File: config.mk
export PLATFORM = asap7
export DESIGN_NAME = rpi_irq_arbiter
export DESIGN_NICKNAME = d
export VERILOG_FILES = /design/src/rtl/rpi_irq_arbiter.sv
export SDC_FILE = /design/constraint.sdc
export NUM_CORES = 1
export LEC_CHECK = 0
export ABC_AREA = 1
export BUFFER_PORTS_ARGS = -buffer_cell BUFx4_ASAP7_75t_R
export CAP_MARGIN = 10
export CORE_ASPECT_RATIO = 1.4
export CORE_MARGIN = 2
export CORE_UTILIZATION = 45
export CORNER = BC
export DETAILED_ROUTE_END_ITERATION = 8
export PLACE_DENSITY = 0.72
export SKIP_CTS_REPAIR_TIMING = 1
export SLEW_MARGIN = 10
export SYNTH_ARGS = -nofsm -noshare
export SYNTH_HDL_FRONTEND = slang
export SYNTH_SLANG_ARGS = --single-unit
File: constraint.sdc
# times in ps, capacitances in fF
create_clock -name clk_in -period 182 [get_ports clk_in]
set_clock_uncertainty 20 [all_clocks]
set_input_delay 36.4 -clock clk_in [delete_from_list [all_inputs] [get_ports clk_in]]
set_output_delay 36.4 -clock clk_in [all_outputs]
set_load 5 [all_outputs]
File: src/rtl/rpi_irq_arbiter.sv
// rpi_irq_arbiter: round-robin interrupt arbiter that gates the Raspberry Pi interrupt clock generator
// Ports: clk_in system clock; rst_n async active-low reset; req_in per-source event pulses;
//   rpi_ack async acknowledge level from the Pi (rising edge acks); clr_overrun clears overrun flags;
//   irq_enable registered generator enable; irq_src source being serviced; busy high outside IDLE;
//   pending/overrun per-source event and lost-event flags; timeout_err one-cycle abandon pulse.
module rpi_irq_arbiter #(
    parameter int N_REQ   = 4,
    parameter int MIN_ON  = 64,
    parameter int TIMEOUT = 4096,
    parameter int GAP     = 32
) (
    input  logic                     clk_in,
    input  logic                     rst_n,
    input  logic [N_REQ-1:0]         req_in,
    input  logic                     rpi_ack,
    input  logic                     clr_overrun,
    output logic                     irq_enable,
    output logic [$clog2(N_REQ)-1:0] irq_src,
    output logic                     busy,
    output logic [N_REQ-1:0]         pending,
    output logic [N_REQ-1:0]         overrun,
    output logic                     timeout_err
);
    localparam int SW = $clog2(N_REQ);
    localparam int CW = $clog2(MIN_ON > GAP ? MIN_ON : GAP) + 1;
    localparam int TW = $clog2(TIMEOUT) + 1;
    typedef enum logic [2:0] {S_IDLE, S_ARB, S_ASSERT, S_WAIT_ACK, S_GAP} state_t;
    state_t           state;
    logic [CW-1:0]    cnt;
    logic [TW-1:0]    tcnt;
    logic [SW-1:0]    last_grant, grant;
    logic             ack_s1, ack_s2, ack_d, ack_seen;
    logic             ack_rise, assert_end, done, timed_out, found;
    logic [N_REQ-1:0] complete;
    assign ack_rise   = ack_s2 & ~ack_d;
    assign assert_end = state == S_ASSERT && cnt == CW'(MIN_ON - 1);
    assign done       = (assert_end && (ack_seen || ack_rise)) || (state == S_WAIT_ACK && ack_rise);
    // an ack arriving on the timeout cycle still counts as an ack
    assign timed_out  = state == S_WAIT_ACK && !ack_rise && tcnt == TW'(TIMEOUT - 1);
    assign complete   = done ? N_REQ'(1) << irq_src : '0;
    assign busy       = state != S_IDLE;
    // first pending source after the last grant, wrapping
    always_comb begin
        grant = last_grant;
        found = 1'b0;
        for (int k = 1; k <= N_REQ; k++)
            if (!found && pending[(int'(last_grant) + k) % N_REQ]) begin
                grant = SW'((int'(last_grant) + k) % N_REQ);
                found = 1'b1;
            end
    end
    always_ff @(posedge clk_in or negedge rst_n) begin
        if (!rst_n) begin
            state       <= S_IDLE;
            cnt         <= '0;
            tcnt        <= '0;
            ack_s1      <= 1'b0;
            ack_s2      <= 1'b0;
            ack_d       <= 1'b0;
            ack_seen    <= 1'b0;
            irq_enable  <= 1'b0;
            irq_src     <= '0;
            last_grant  <= SW'(N_REQ - 1);
            pending     <= '0;
            overrun     <= '0;
            timeout_err <= 1'b0;
        end else begin
            ack_s1      <= rpi_ack;
            ack_s2      <= ack_s1;
            ack_d       <= ack_s2;
            // a new event on the completing source re-arms it rather than overrunning
            pending     <= (pending & ~complete) | req_in;
            overrun     <= (clr_overrun ? '0 : overrun) | (req_in & pending & ~complete);
            timeout_err <= timed_out;
            case (state)
                S_IDLE: if (|pending) state <= S_ARB;
                S_ARB: begin
                    irq_src    <= grant;
                    last_grant <= grant;
                    cnt        <= '0;
                    tcnt       <= '0;
                    ack_seen   <= 1'b0;
                    irq_enable <= 1'b1;
                    state      <= S_ASSERT;
                end
                S_ASSERT: begin
                    tcnt     <= tcnt + 1'b1;
                    ack_seen <= ack_seen | ack_rise;
                    cnt      <= assert_end ? '0 : cnt + 1'b1;
                    if (assert_end) begin
                        state      <= done ? S_GAP : S_WAIT_ACK;
                        irq_enable <= !done;
                    end
                end
                S_WAIT_ACK: begin
                    tcnt <= tcnt + 1'b1;
                    if (done || timed_out) begin
                        state      <= S_GAP;
                        irq_enable <= 1'b0;
                    end
                end
                S_GAP: begin
                    cnt <= cnt == CW'(GAP - 1) ? '0 : cnt + 1'b1;
                    if (cnt == CW'(GAP - 1)) state <= S_IDLE;
                end
                default: state <= S_IDLE;
            endcase
        end
    end
endmodule

# Yosys cells after proc, flatten, opt, wreduce, memory -nomap -nowiden
# Cells that the tools add are included.
totals:
  out_inout_bits: 13
  reg_bits: 41
  wordCells: 113
  inputBits: 8
op_classes:
  bitwise: 13
  n_reduce_logical: 30
  n_addsub: 6
  magnitude_cmp: 4
  n_mux: 35
  shift: 1
  n_eq_ne: 11
ops:
  columns: ["op", "count"]
  rows:
  - ["case mux 13 bit (2 select lines)", 1]
  - ["case mux 7 bit (3 select lines)", 1]
  - ["< comparator 3 x 4 -> 1 bit, second input constant", 4]
  - ["2-to-1 mux 3 bit", 5]
  - ["case mux 3 bit (5 select lines)", 1]
  - ["2-to-1 mux 7 bit", 2]
  - ["adder 13 x 1 -> 13 bit, second input constant", 1]
  - ["== test 13 x 12 -> 1 bit, second input constant", 1]
  - ["2-to-1 mux 1 bit", 13]
  - ["AND 4 bit", 3]
  - ["OR reduction 2 bit", 5]
  - ["nonzero test 3 bit", 3]
  - ["binary-select mux 1 bit (select 2 bit)", 4]
  - ["logical AND 1 bit", 8]
  - ["2-to-1 mux 2 bit", 4]
  - ["2-to-1 mux 4 bit", 2]
  - ["OR 4 bit", 2]
  - ["adder 7 x 1 -> 7 bit, second input constant", 1]
  - ["== test 7 x 5 -> 1 bit, second input constant", 1]
  - ["== test 7 x 6 -> 1 bit, second input constant", 1]
  - ["== test 3 x 2 -> 1 bit, second input constant", 2]
  - ["inequality test 2 bit, second input constant", 3]
  - ["logical NOT 1 bit", 5]
  - ["adder 2 x 1 -> 2 bit, second input constant", 2]
  - ["18 further kinds", 25]

# Longest topological paths before layout
# Gate-level depths: netlist of run 1.
depth:
  depth_word: 16
  depth_mapped: 8
  depth_no_buf: 8

# Worst setup path after synthesis of run 1
# Ideal clock, no wire load.
synth_timing:
  path_type: "register to register"
  from: "reg state[1]"
  to: "reg cnt[4]"
  setup_ps: 14.8
  synth_period_minus_slack_ps: 207.2
  path_slack_ps: -25.2
  t_arrival_ps: 172.5
  path_stages_with_launch: 7
  path_buffers: 0
  path_cell_list: "DFFASRHQNx1 -> INVx3 -> AND3x4 -> NOR2x2 -> NAND2x2 -> AO21x1 -> AND3x2"
synth_between:
  elab_chain_cells: 4
  elab_cells_between_ends: 7
  cone_classes: "eq/ne: 3; mux: 2; reduce/logical: 2"
synth_lines:
  columns: ["item", "line_no", "rtl"]
  rows:
  - ["start: declaration", "28", "state_t state;"]
  - ["start signal: assignment", "91", "state <= done ? S_GAP : S_WAIT_ACK;"]
  - ["== test 3 x 2 -> 1 bit", "36, 75", null]
  - ["logical AND 1 bit", "36", "assign assert_end = state == S_ASSERT && cnt == CW'(MIN_ON - 1);"]
  - ["2-to-1 mux 7 bit", "89", "cnt <= assert_end ? '0 : cnt + 1'b1;"]
  - ["case mux 7 bit (3 select lines)", "75", "case (state)"]
  - ["end signal: assignment", "89", null]
  - ["end signal: assignment", "103", "cnt <= cnt == CW'(GAP - 1) ? '0 : cnt + 1'b1;"]
  - ["end: declaration", "29", "logic [CW-1:0] cnt;"]
# Several ways; a longest one is shown, not always the timed one.
# A chain may end at the register's enable or synchronous reset.

# Worst setup path in the final report of run 1
layout_timing:
  from: "reg state[2]"
  to: "out busy"
layout_between:
  elab_chain_cells: 1
layout_lines:
  columns: ["item", "line_no", "rtl"]
  rows:
  - ["nonzero test 3 bit", "41", "assign busy = state != S_IDLE;"]
  - ["end: declaration", "19", "output logic busy,"]
# No other way between the ends.

==> flow_metrics.env, run 1 <==
export IMPL_synthTopCellsByArea="DFFASRHQNx1 45%, NAND2x1 7.2%, OAI21x1 6.5%, INVx1 5.2%, AOI21x1 4.8%"
export IMPL_grt_pass1_wl_um=1090
export IMPL_synth_top_area_share_pct=45.4
export IMPL_ant_nets=0
export IMPL_setup_violations_final=31
export IMPL_min_period_ps=207
export IMPL_final_nets=413
export IMPL_final_layout_size_suffix_gt1_share_pct=44.6
export IMPL_cts_made_buffers=5
export IMPL_drt_first_pass_iters=4
export IMPL_vias=2695
export IMPL_yosys_warnings=1
export IMPL_start_kind="flop"
export IMPL_portBuffers=20
export IMPL_cap_violations=0
export IMPL_synth_largest_area_cell="DFFASRHQNx1"
export IMPL_fmax_ghz=4.83
export IMPL_die_area_um2=163
export IMPL_dpl_cell_count=418
export IMPL_syn_inst=237
export IMPL_synth_compound_area_share_pct=22.8
export IMPL_p_clk_share_pct=43.8
export IMPL_r2r_end="cnt[4]"
export IMPL_reg2regPathDepth=8
export IMPL_fp_dieW_um=11.4
export IMPL_violations="setup timing"
export IMPL_cp_end_kind="output port"
export IMPL_worst_slew_pin_slew_ps=72.4
export IMPL_relSlewSlack_pct=77.4
export IMPL_cp_arrival_ps=151
export IMPL_critical_path_buf_inv_count=3
export IMPL_cp_depth=5
export IMPL_power_frac_seq_pct=47.3
export IMPL_hold_violations=0
export IMPL_syn_mean_instance_area_um2=0.144
export IMPL_finalMaxSlewViolations=0
export IMPL_io_pins=21
export IMPL_power_switching_w=0.000146
export IMPL_synth_distinct_cells=28
export IMPL_wl_um=745
export IMPL_fin_cells=480
export IMPL_hold_slack_ps=2.74
export IMPL_clk_latency_ps=42
export IMPL_multi_input_area_um2=17.0
export IMPL_crit_end="busy"
export IMPL_ys_seq_area_share_pct=45.4
export IMPL_synth_comb_area_leader="simple AND/OR/NAND/NOR gates"
export IMPL_ir_worst_vdd_mv=3.13
export IMPL_fillers=341
export IMPL_total_power_w=0.000544
export IMPL_first_global_vias=2405
export IMPL_power_density_nw_per_um2=10600
export IMPL_critPathKind="flop to output port"
export IMPL_synth_fa_ha_area_share_pct=0
export IMPL_p_comb_share_pct=8.9
export IMPL_rows=37
export IMPL_gp_congestion=0.577
export IMPL_avgRoutedWirePerCell_um=1.55
export IMPL_synth_xor_area_share_pct=0.938
export IMPL_vias_per_cell=5.61
export IMPL_dp_worst_setup_slack_ps=-9.36
export IMPL_internal_power_w=0.000398
export IMPL_slowest_delay_ps=47
export IMPL_route_detailed_drc=0
export IMPL_overflow=0
export IMPL_dp_hpwl_um=519
export IMPL_htree_levels=2
export IMPL_cp_max_fo=3
export IMPL_diodes=0
export IMPL_cts_tree="done"
export IMPL_status="finished with violations"
export IMPL_cts_sinks=41
export IMPL_reg2reg_slack_ps=-21
export IMPL_setup_ws_ps=-25.0
export IMPL_cellLeakagePower_nw=38.8
export IMPL_rsz0062_at_grt="yes"
export IMPL_path_clk_slew_ps=27
export IMPL_fin_crit_sh_pct=114
export IMPL_startpoint="state[2]"
export IMPL_path_delay_family="flip-flops"
export IMPL_synthSimpleGateAreaFrac_pct=24.5
export IMPL_start_util_pct=47.0
export IMPL_required_ps=126
export IMPL_grt_max_degree=34
export IMPL_synth_area_um2=34.2
export IMPL_final_seq_area_um2=15.5
export IMPL_grt_total_usage_pct=5.12
export IMPL_crit_slowest_cell="DFFASRHQNx1"
export IMPL_core_region_area_um2=72.8
export IMPL_path_cells="BUFx3, NAND2x2, NOR2x2, INVx2, BUFx6f"
export IMPL_ys_seq_elements=41
export IMPL_area_growth_pct=50.3
export IMPL_clock_path_buffers=2
export IMPL_worstHoldPathType="input pin to flop"
export IMPL_die_y_um=14.3
export IMPL_switching_share_pct=26.8
export IMPL_drt_iter0_drc=33
export IMPL_r2r_start="state[1]"
export IMPL_root_buffer="BUFx2"
-- logic make-up after synthesis --
| logic type | Yosys count |
|---|---|
| other | 1 |
| AOI/OAI and AO/OA | 68 |
| DFF | 41 |
| xor gates and xnor gates | 2 |
| buffers and inverters | 46 |
| and+or+nand+nor | 79 |
-- layer usage --
layer | routed length [µm] | track usage (%)
M2 | 233 | 9.97
M3 | 430 | 11.1
M4 | 65 | 2.35
M5 | 16 | 1.30
M6 | 0 | 0
M7 | 0 | 0
-- worst register-to-register path, delay by kind of cell, from the launching register on --
family                 cells  stage delay, ps
AOI/OAI and AO/OA          1              14
buffers and inverters      3              39
DFF                        1              47
and+or+nand+nor            4              71
-- flip-flops by register name (all words and copies together) (netlist names), 2 cells and up --
signal,flops
state,3
tcnt,13
cnt,7
pending,4
overrun,4
last_grant,2
irq_src,2
-- through the flow --
step	instance area, µm²	utilization (%)	setup TNS [ps]
3_3_place_gp	44.5	61.0	-52.6
4_1_cts	45.4	62.3	-309
5_1_grt	51.4	70.6	-526
6_report	51.4	70.6	-391
3_5_place_dp	44.5	61.0	-61.3
2_1_floorplan	36.1	-	-261
-- cell usage in the layout (no fill, tap or decap), drive strengths merged --
cell type / instances
AND2: 6
AND3: 11
AO21: 13
AO22: 2
AO32: 4
AOI21: 14
AOI22: 1
BUF: 129
DFFASRHQN: 41
INV: 46
NAND2: 36
NAND3: 4
NOR2: 19
OA21: 6
OAI21: 19
OAI22: 9
OR3: 1
OR4: 2
TIEHI: 41
XOR2: 2
-- layout make-up --
type | instances | share of cell area [%]
Multi-Input combinational cell | 149 | 33.1
Tie cell | 41 | 3.49
Sequential cell | 41 | 30.2
Tap cell | 74 | 4.20
Clock buffer | 8 | 1.84
Inverter | 46 | 4.40
Timing Repair Buffer | 121 | 22.7
-- worst min-delay path by stage --
stage	start	to	slack (ps)	depth (start not counted)
CTS	rpi_ack	ack_s1	-24	1
floorplan	rst_n	last_grant[0]	-9	0
finish	req_in[0]	pending[0]	3	4
detailed placement	ack_s1	ack_s2	12	1
global placement	ack_s1	ack_s2	11	1
global route	req_in[2]	overrun[2]	1	4
-- power groups by stage --
stage          Combinational, W  Sequential, W  Clock, W
6_report              0.0000487       0.000257  0.000238
5_1_grt               0.0000514       0.000257  0.000248
4_1_cts               0.0000378       0.000257  0.000239
3_5_place_dp          0.0000378       0.000265         0
3_3_place_gp          0.0000375       0.000265         0
2_1_floorplan         0.0000183       0.000265         0
-- synthesized netlist by cell type (all sizes together) --
master	n
OAI22	9
XOR2	2
OR4	2
INV	46
AND3	11
AOI22	1
NAND2	36
OAI21	19
NOR2	19
AO32	4
AO22	2
DFFASRHQN	41
OR3	1
OA21	6
AND2	6
NAND3	4
AO21	13
AOI21	14
TIEHI	1
No activity file was read; power rests on OpenSTA's default activity.
==> run 2: changes to the inputs <==
--- a/config.mk
+++ b/config.mk
@@ -8,7 +8,7 @@
 export ABC_AREA = 1
 export BUFFER_PORTS_ARGS = -buffer_cell BUFx4_ASAP7_75t_R
 export CAP_MARGIN = 10
-export CORE_ASPECT_RATIO = 1.4
+export CORE_ASPECT_RATIO = 1.2
 export CORE_MARGIN = 2
 export CORE_UTILIZATION = 45
 export CORNER = BC
==> flow_metrics.env, run 2 (same netlist as run 1, synthesis figures left out) <==
export IMPL_status="finished with violations"
export IMPL_violations="setup timing"
export IMPL_die_y_um=13.6
export IMPL_cts_made_buffers=5
export IMPL_die_area_um2=162
export IMPL_core_region_area_um2=72.4
export IMPL_overflow=0
export IMPL_layout_common_cells="65 x BUFx3, 41 x DFFASRHQNx1, 41 x TIEHIx1"
export IMPL_setup_violations_final=35
export IMPL_fp_dieW_um=12.0
export IMPL_vias=2617
export IMPL_setup_ws_ps=-31.7
export IMPL_htree_levels=2
export IMPL_first_global_vias=2293
export IMPL_placed_cell_area_um2=44.0
export IMPL_rsz0062_at_grt="yes"
export IMPL_min_period_ps=214
export IMPL_final_common_cell="BUFx3"
export IMPL_rows=34
export IMPL_avgRoutedWirePerCell_um=1.47
export IMPL_total_power_w=0.000518
export IMPL_drt_iter0_drc=36
export IMPL_fin_cells=465
export IMPL_hold_violations=0
export IMPL_cellLeakagePower_nw=36.7
export IMPL_vias_per_cell=5.63
export IMPL_fin_crit_sh_pct=117
export IMPL_p_clk_share_pct=40.9
export IMPL_start_kind="flop"
export IMPL_internal_power_w=0.000360
export IMPL_dpl_cell_count=408
export IMPL_reg2regPathDepth=7
export IMPL_final_nets=404
export IMPL_ir_worst_vdd_mv=4.67
export IMPL_clock_path_buffers=2
export IMPL_relSlewSlack_pct=69.0
export IMPL_reg_top3="tcnt x13, cnt x7"
export IMPL_dr_wl_m4_um=64
export IMPL_largest_register="tcnt"
export IMPL_grt_pass1_wl_um=1040
export IMPL_cp_arrival_ps=157
export IMPL_gp_congestion=0.573
export IMPL_ant_nets=0
export IMPL_fmax_ghz=4.68
export IMPL_clk_latency_ps=41
export IMPL_min_from="req_in[2]"
export IMPL_reg2reg_slack_ps=-22
export IMPL_cap_violations=0
export IMPL_wl_um=685
export IMPL_wl_m3_um=374
export IMPL_power_switching_w=0.000158
export IMPL_fin_area_um2=50.0
export IMPL_io_pins=21
export IMPL_start_util_pct=47.3
export IMPL_required_ps=126
export IMPL_r2r_start="state[2]"
export IMPL_dp_worst_setup_slack_ps=-9.11
export IMPL_route_detailed_drc=0
export IMPL_cp_end_kind="output port"
export IMPL_wl_m2_um=237
export IMPL_p_comb_share_pct=9.4
export IMPL_dp_hpwl_um=497
export IMPL_grt_max_degree=34
export IMPL_cp_max_fo=3
export IMPL_finalMaxSlewViolations=0
export IMPL_hold_slack_ps=2.85
export IMPL_drt_first_pass_iters=3
export IMPL_worstHoldPathType="input pin to flop"
export IMPL_portBuffers=20
export IMPL_power_density_nw_per_um2=10400
export IMPL_switching_share_pct=30.5
export IMPL_final_layout_size_suffix_gt1_share_pct=43.6
export IMPL_r2r_end="pending[0]"
export IMPL_cts_tree="done"
export IMPL_root_buffer="BUFx2"
export IMPL_critPathKind="flop to output port"
export IMPL_diodes=0
export IMPL_grt_total_usage_pct=4.95
export IMPL_cts_sinks=41
export IMPL_area_growth_pct=46.2
export IMPL_hold_end="overrun[2]"
export IMPL_hold_path_cell_count=4
export IMPL_power_frac_seq_pct=49.7
export IMPL_largest_reg_flops=13
export IMPL_path_clk_slew_ps=32
export IMPL_worst_slew_pin_slew_ps=99.3
==> run 2: changes by cell type in the layout (fill, tap and decap cells not counted) <==
cell	change
INVx2	+1
INVx5	+2
AND3x4	-1
BUFx4f	+1
INVx1	-1
BUFx8	-2
AND3x2	+1
BUFx4	-1
BUFx3	-8
BUFx2	+2
BUFx6f	-3
==> run 2: cell type report <==
cell class | instances | area, µm²
inverter | 46 | 2.27
timing repair buffer | 112 | 10.7
tie | 41 | 1.79
clock inverter | 2 | 0.204
multi-input combinational | 149 | 16.9
tap | 68 | 1.98
clock buffer | 6 | 0.598
fill | 366 | 22.4
sequential | 41 | 15.5
==> run 2: critical path, stage by stage (launching register included) <==
cell and delay, ps:
DFFASRHQNx1 51, BUFx3 20, NAND2x2 13, NOR2x2 10, INVx2 7, BUFx6f 13
==> run 2: power groups by stage <==
stage          Sequential (W)  Clock, W  Combinational, W
6_report             0.000257  0.000212         0.0000489
5_1_grt              0.000258  0.000224         0.0000518
4_1_cts              0.000258  0.000214         0.0000374
3_5_place_dp         0.000265         0         0.0000374
3_3_place_gp         0.000265         0         0.0000373
2_1_floorplan        0.000265         0         0.0000183
==> run 2: how the worst max path moves through the flow <==
stage                     startpoint         end  slack, ps
after floorplan             state[1]      cnt[4]        -23
after global placement       tcnt[5]  irq_enable         -7
after detailed placement     tcnt[5]    state[1]         -9
after CTS                   state[2]        busy        -45
after global routing        state[2]        busy        -39
final                       state[2]        busy        -32
==> run 2: through the flow <==
stage	TNS (ps)	util, %
floorplan	-261	-
global placement	-51.5	60.8
detailed placement	-72.7	60.8
CTS	-363	61.9
global route	-679	69.1
finish	-471	69.1
==> run 2: metal layers <==
layer  global-route usage (%)  part of all wire, %
M2                       10.1                   35
M3                       10.7                   55
M4                       2.13                  9.3
M5                       1.09                  1.3
M6                          0                    0
M7                          0                    0
==> run 3: changes to the inputs <==
==> constraint.sdc (replaced) <==
# times in ps, capacitances in fF
create_clock -name clk_in -period 182 [get_ports clk_in]
set_clock_uncertainty 20 [all_clocks]
set_input_delay 18.2 -clock clk_in [delete_from_list [all_inputs] [get_ports clk_in]]
set_output_delay 18.2 -clock clk_in [all_outputs]
set_load 5 [all_outputs]
==> flow_metrics.env, run 3 (same netlist as run 1, synthesis figures left out) <==
export IMPL_setup_violations_final=33
export IMPL_clk_latency_ps=42
export IMPL_power_density_nw_per_um2=9610
export IMPL_cts_made_buffers=5
export IMPL_startpoint="state[1]"
export IMPL_portBuffers=20
export IMPL_cellLeakagePower_nw=36.6
export IMPL_post_route_util_pct=69.3
export IMPL_cp_arrival_ps=213
export IMPL_gp_congestion=0.542
export IMPL_critPathKind="flop to flop"
export IMPL_area_growth_pct=46.6
export IMPL_avgRoutedWirePerCell_um=1.52
export IMPL_cts_sinks=41
export IMPL_rows=34
export IMPL_vias=2729
export IMPL_setup_ws_ps=-23.2
export IMPL_violations="hold timing, setup timing"
export IMPL_fin_crit_sh_pct=113
export IMPL_dpl_cell_count=410
export IMPL_reg2reg_slack_ps=-23
export IMPL_root_buffer="BUFx2"
export IMPL_fmax_ghz=4.87
export IMPL_wl_m2_um=238
export IMPL_dp_hpwl_um=504
export IMPL_io_pins=21
export IMPL_dr_wl_m4_um=65
export IMPL_die_y_um=13.6
export IMPL_core_region_area_um2=72.4
export IMPL_first_global_vias=2371
export IMPL_r2r_start="state[1]"
export IMPL_final_nets=414
export IMPL_largest_register="tcnt"
export IMPL_layout_common_cells="66 x BUFx3, 41 x DFFASRHQNx1, 41 x TIEHIx1"
export IMPL_hold_violations=4
export IMPL_status="finished with violations"
export IMPL_final_layout_size_suffix_gt1_share_pct=42.5
export IMPL_worstHoldPathType="input pin to async pin"
export IMPL_drt_iter0_drc=38
export IMPL_htree_levels=2
export IMPL_cap_violations=0
export IMPL_overflow=0
export IMPL_reg2regPathDepth=8
export IMPL_fp_dieW_um=12.0
export IMPL_cp_max_fo=5
export IMPL_start_kind="flop"
export IMPL_final_common_cell="BUFx3"
export IMPL_start_util_pct=47.3
export IMPL_rsz0062_at_grt="yes"
export IMPL_relSlewSlack_pct=51.0
export IMPL_route_detailed_drc=0
export IMPL_reg_top3="tcnt x13, cnt x7"
export IMPL_hold_slack_ps=-1.92
export IMPL_clock_path_buffers=2
export IMPL_cts_tree="done"
export IMPL_finalMaxSlewViolations=0
export IMPL_total_power_w=0.000482
export IMPL_die_area_um2=162
export IMPL_vias_per_cell=5.75
export IMPL_ant_nets=0
export IMPL_grt_pass1_wl_um=1050
export IMPL_ir_worst_vdd_mv=4.11
export IMPL_worst_slew_pin_slew_ps=157
export IMPL_fin_cells=475
export IMPL_wl_um=722
export IMPL_wl_m3_um=408
export IMPL_path_clk_slew_ps=32
export IMPL_min_period_ps=205
export IMPL_grt_total_usage_pct=5.01
export IMPL_r2r_end="cnt[4]"
export IMPL_drt_first_pass_iters=4
export IMPL_grt_max_degree=42
export IMPL_cp_end_kind="flop"
export IMPL_largest_reg_flops=13
export IMPL_required_ps=190
export IMPL_diodes=0
[run 3: cell types whose count changed in the layout (fill, tap and decap cells not counted), sizes merged]
cell,delta
BUF,+9
INV,+1
[run 3: through the flow]
stage | setup TNS (ps) | cell area [µm²] | worst slack (ps)
6_report | -421 | 50.2 | -23.2
3_5_place_dp | -51.3 | 44.2 | -4.72
5_1_grt | -570 | 50.2 | -27.2
4_1_cts | -247 | 44.8 | -31.1
2_1_floorplan | -261 | 36.1 | -23.5
3_3_place_gp | -31.4 | 44.2 | -3.21
[run 3: worst max path at each step]
| stage | slack [ps] | to |
|---|---|---|
| after floorplan | -23 | cnt[4] |
| after global placement | -3 | overrun[3] |
| after detailed placement | -5 | cnt[4] |
| after CTS | -31 | busy |
| after global routing | -27 | cnt[4] |
| final | -23 | cnt[4] |
[run 3: final cells by class]
type	instances	area, µm²
tie	41	1.79
sequential	41	15.5
clock inverter	3	0.262
clock buffer	5	0.365
multi-input combinational	149	16.7
inverter	46	2.17
timing repair buffer	122	11.3
fill	360	22.2
tap	68	1.98
[run 3: report_power, final]
| part | internal, W | total [W] | switching (W) |
|---|---|---|---|
| clock | 0.0000494 | 0.000174 | 0.000125 |
| combinational | 0.0000202 | 0.0000495 | 0.0000292 |
| sequential | 0.000256 | 0.000258 | 0.00000239 |
[run 3: worst max-delay path, cell delays in order (launching register included)]
cell	delay [ps]
DFFASRHQNx1	50
BUFx6f	19
BUFx6f	13
INVx3	5
AND3x4	22
NOR2x2	13
NAND2x2	14
AO21x1	15
AND3x2	19
[run 3: layer usage]
layer	vias to the layer above	share of wire (%)	track usage, %
M1	1067	-	-
M2	1512	33	10.0
M3	135	57	10.9
M4	15	9.0	2.00
M5	0	1.2	1.24
M6	0	0	0
M7	-	0	0
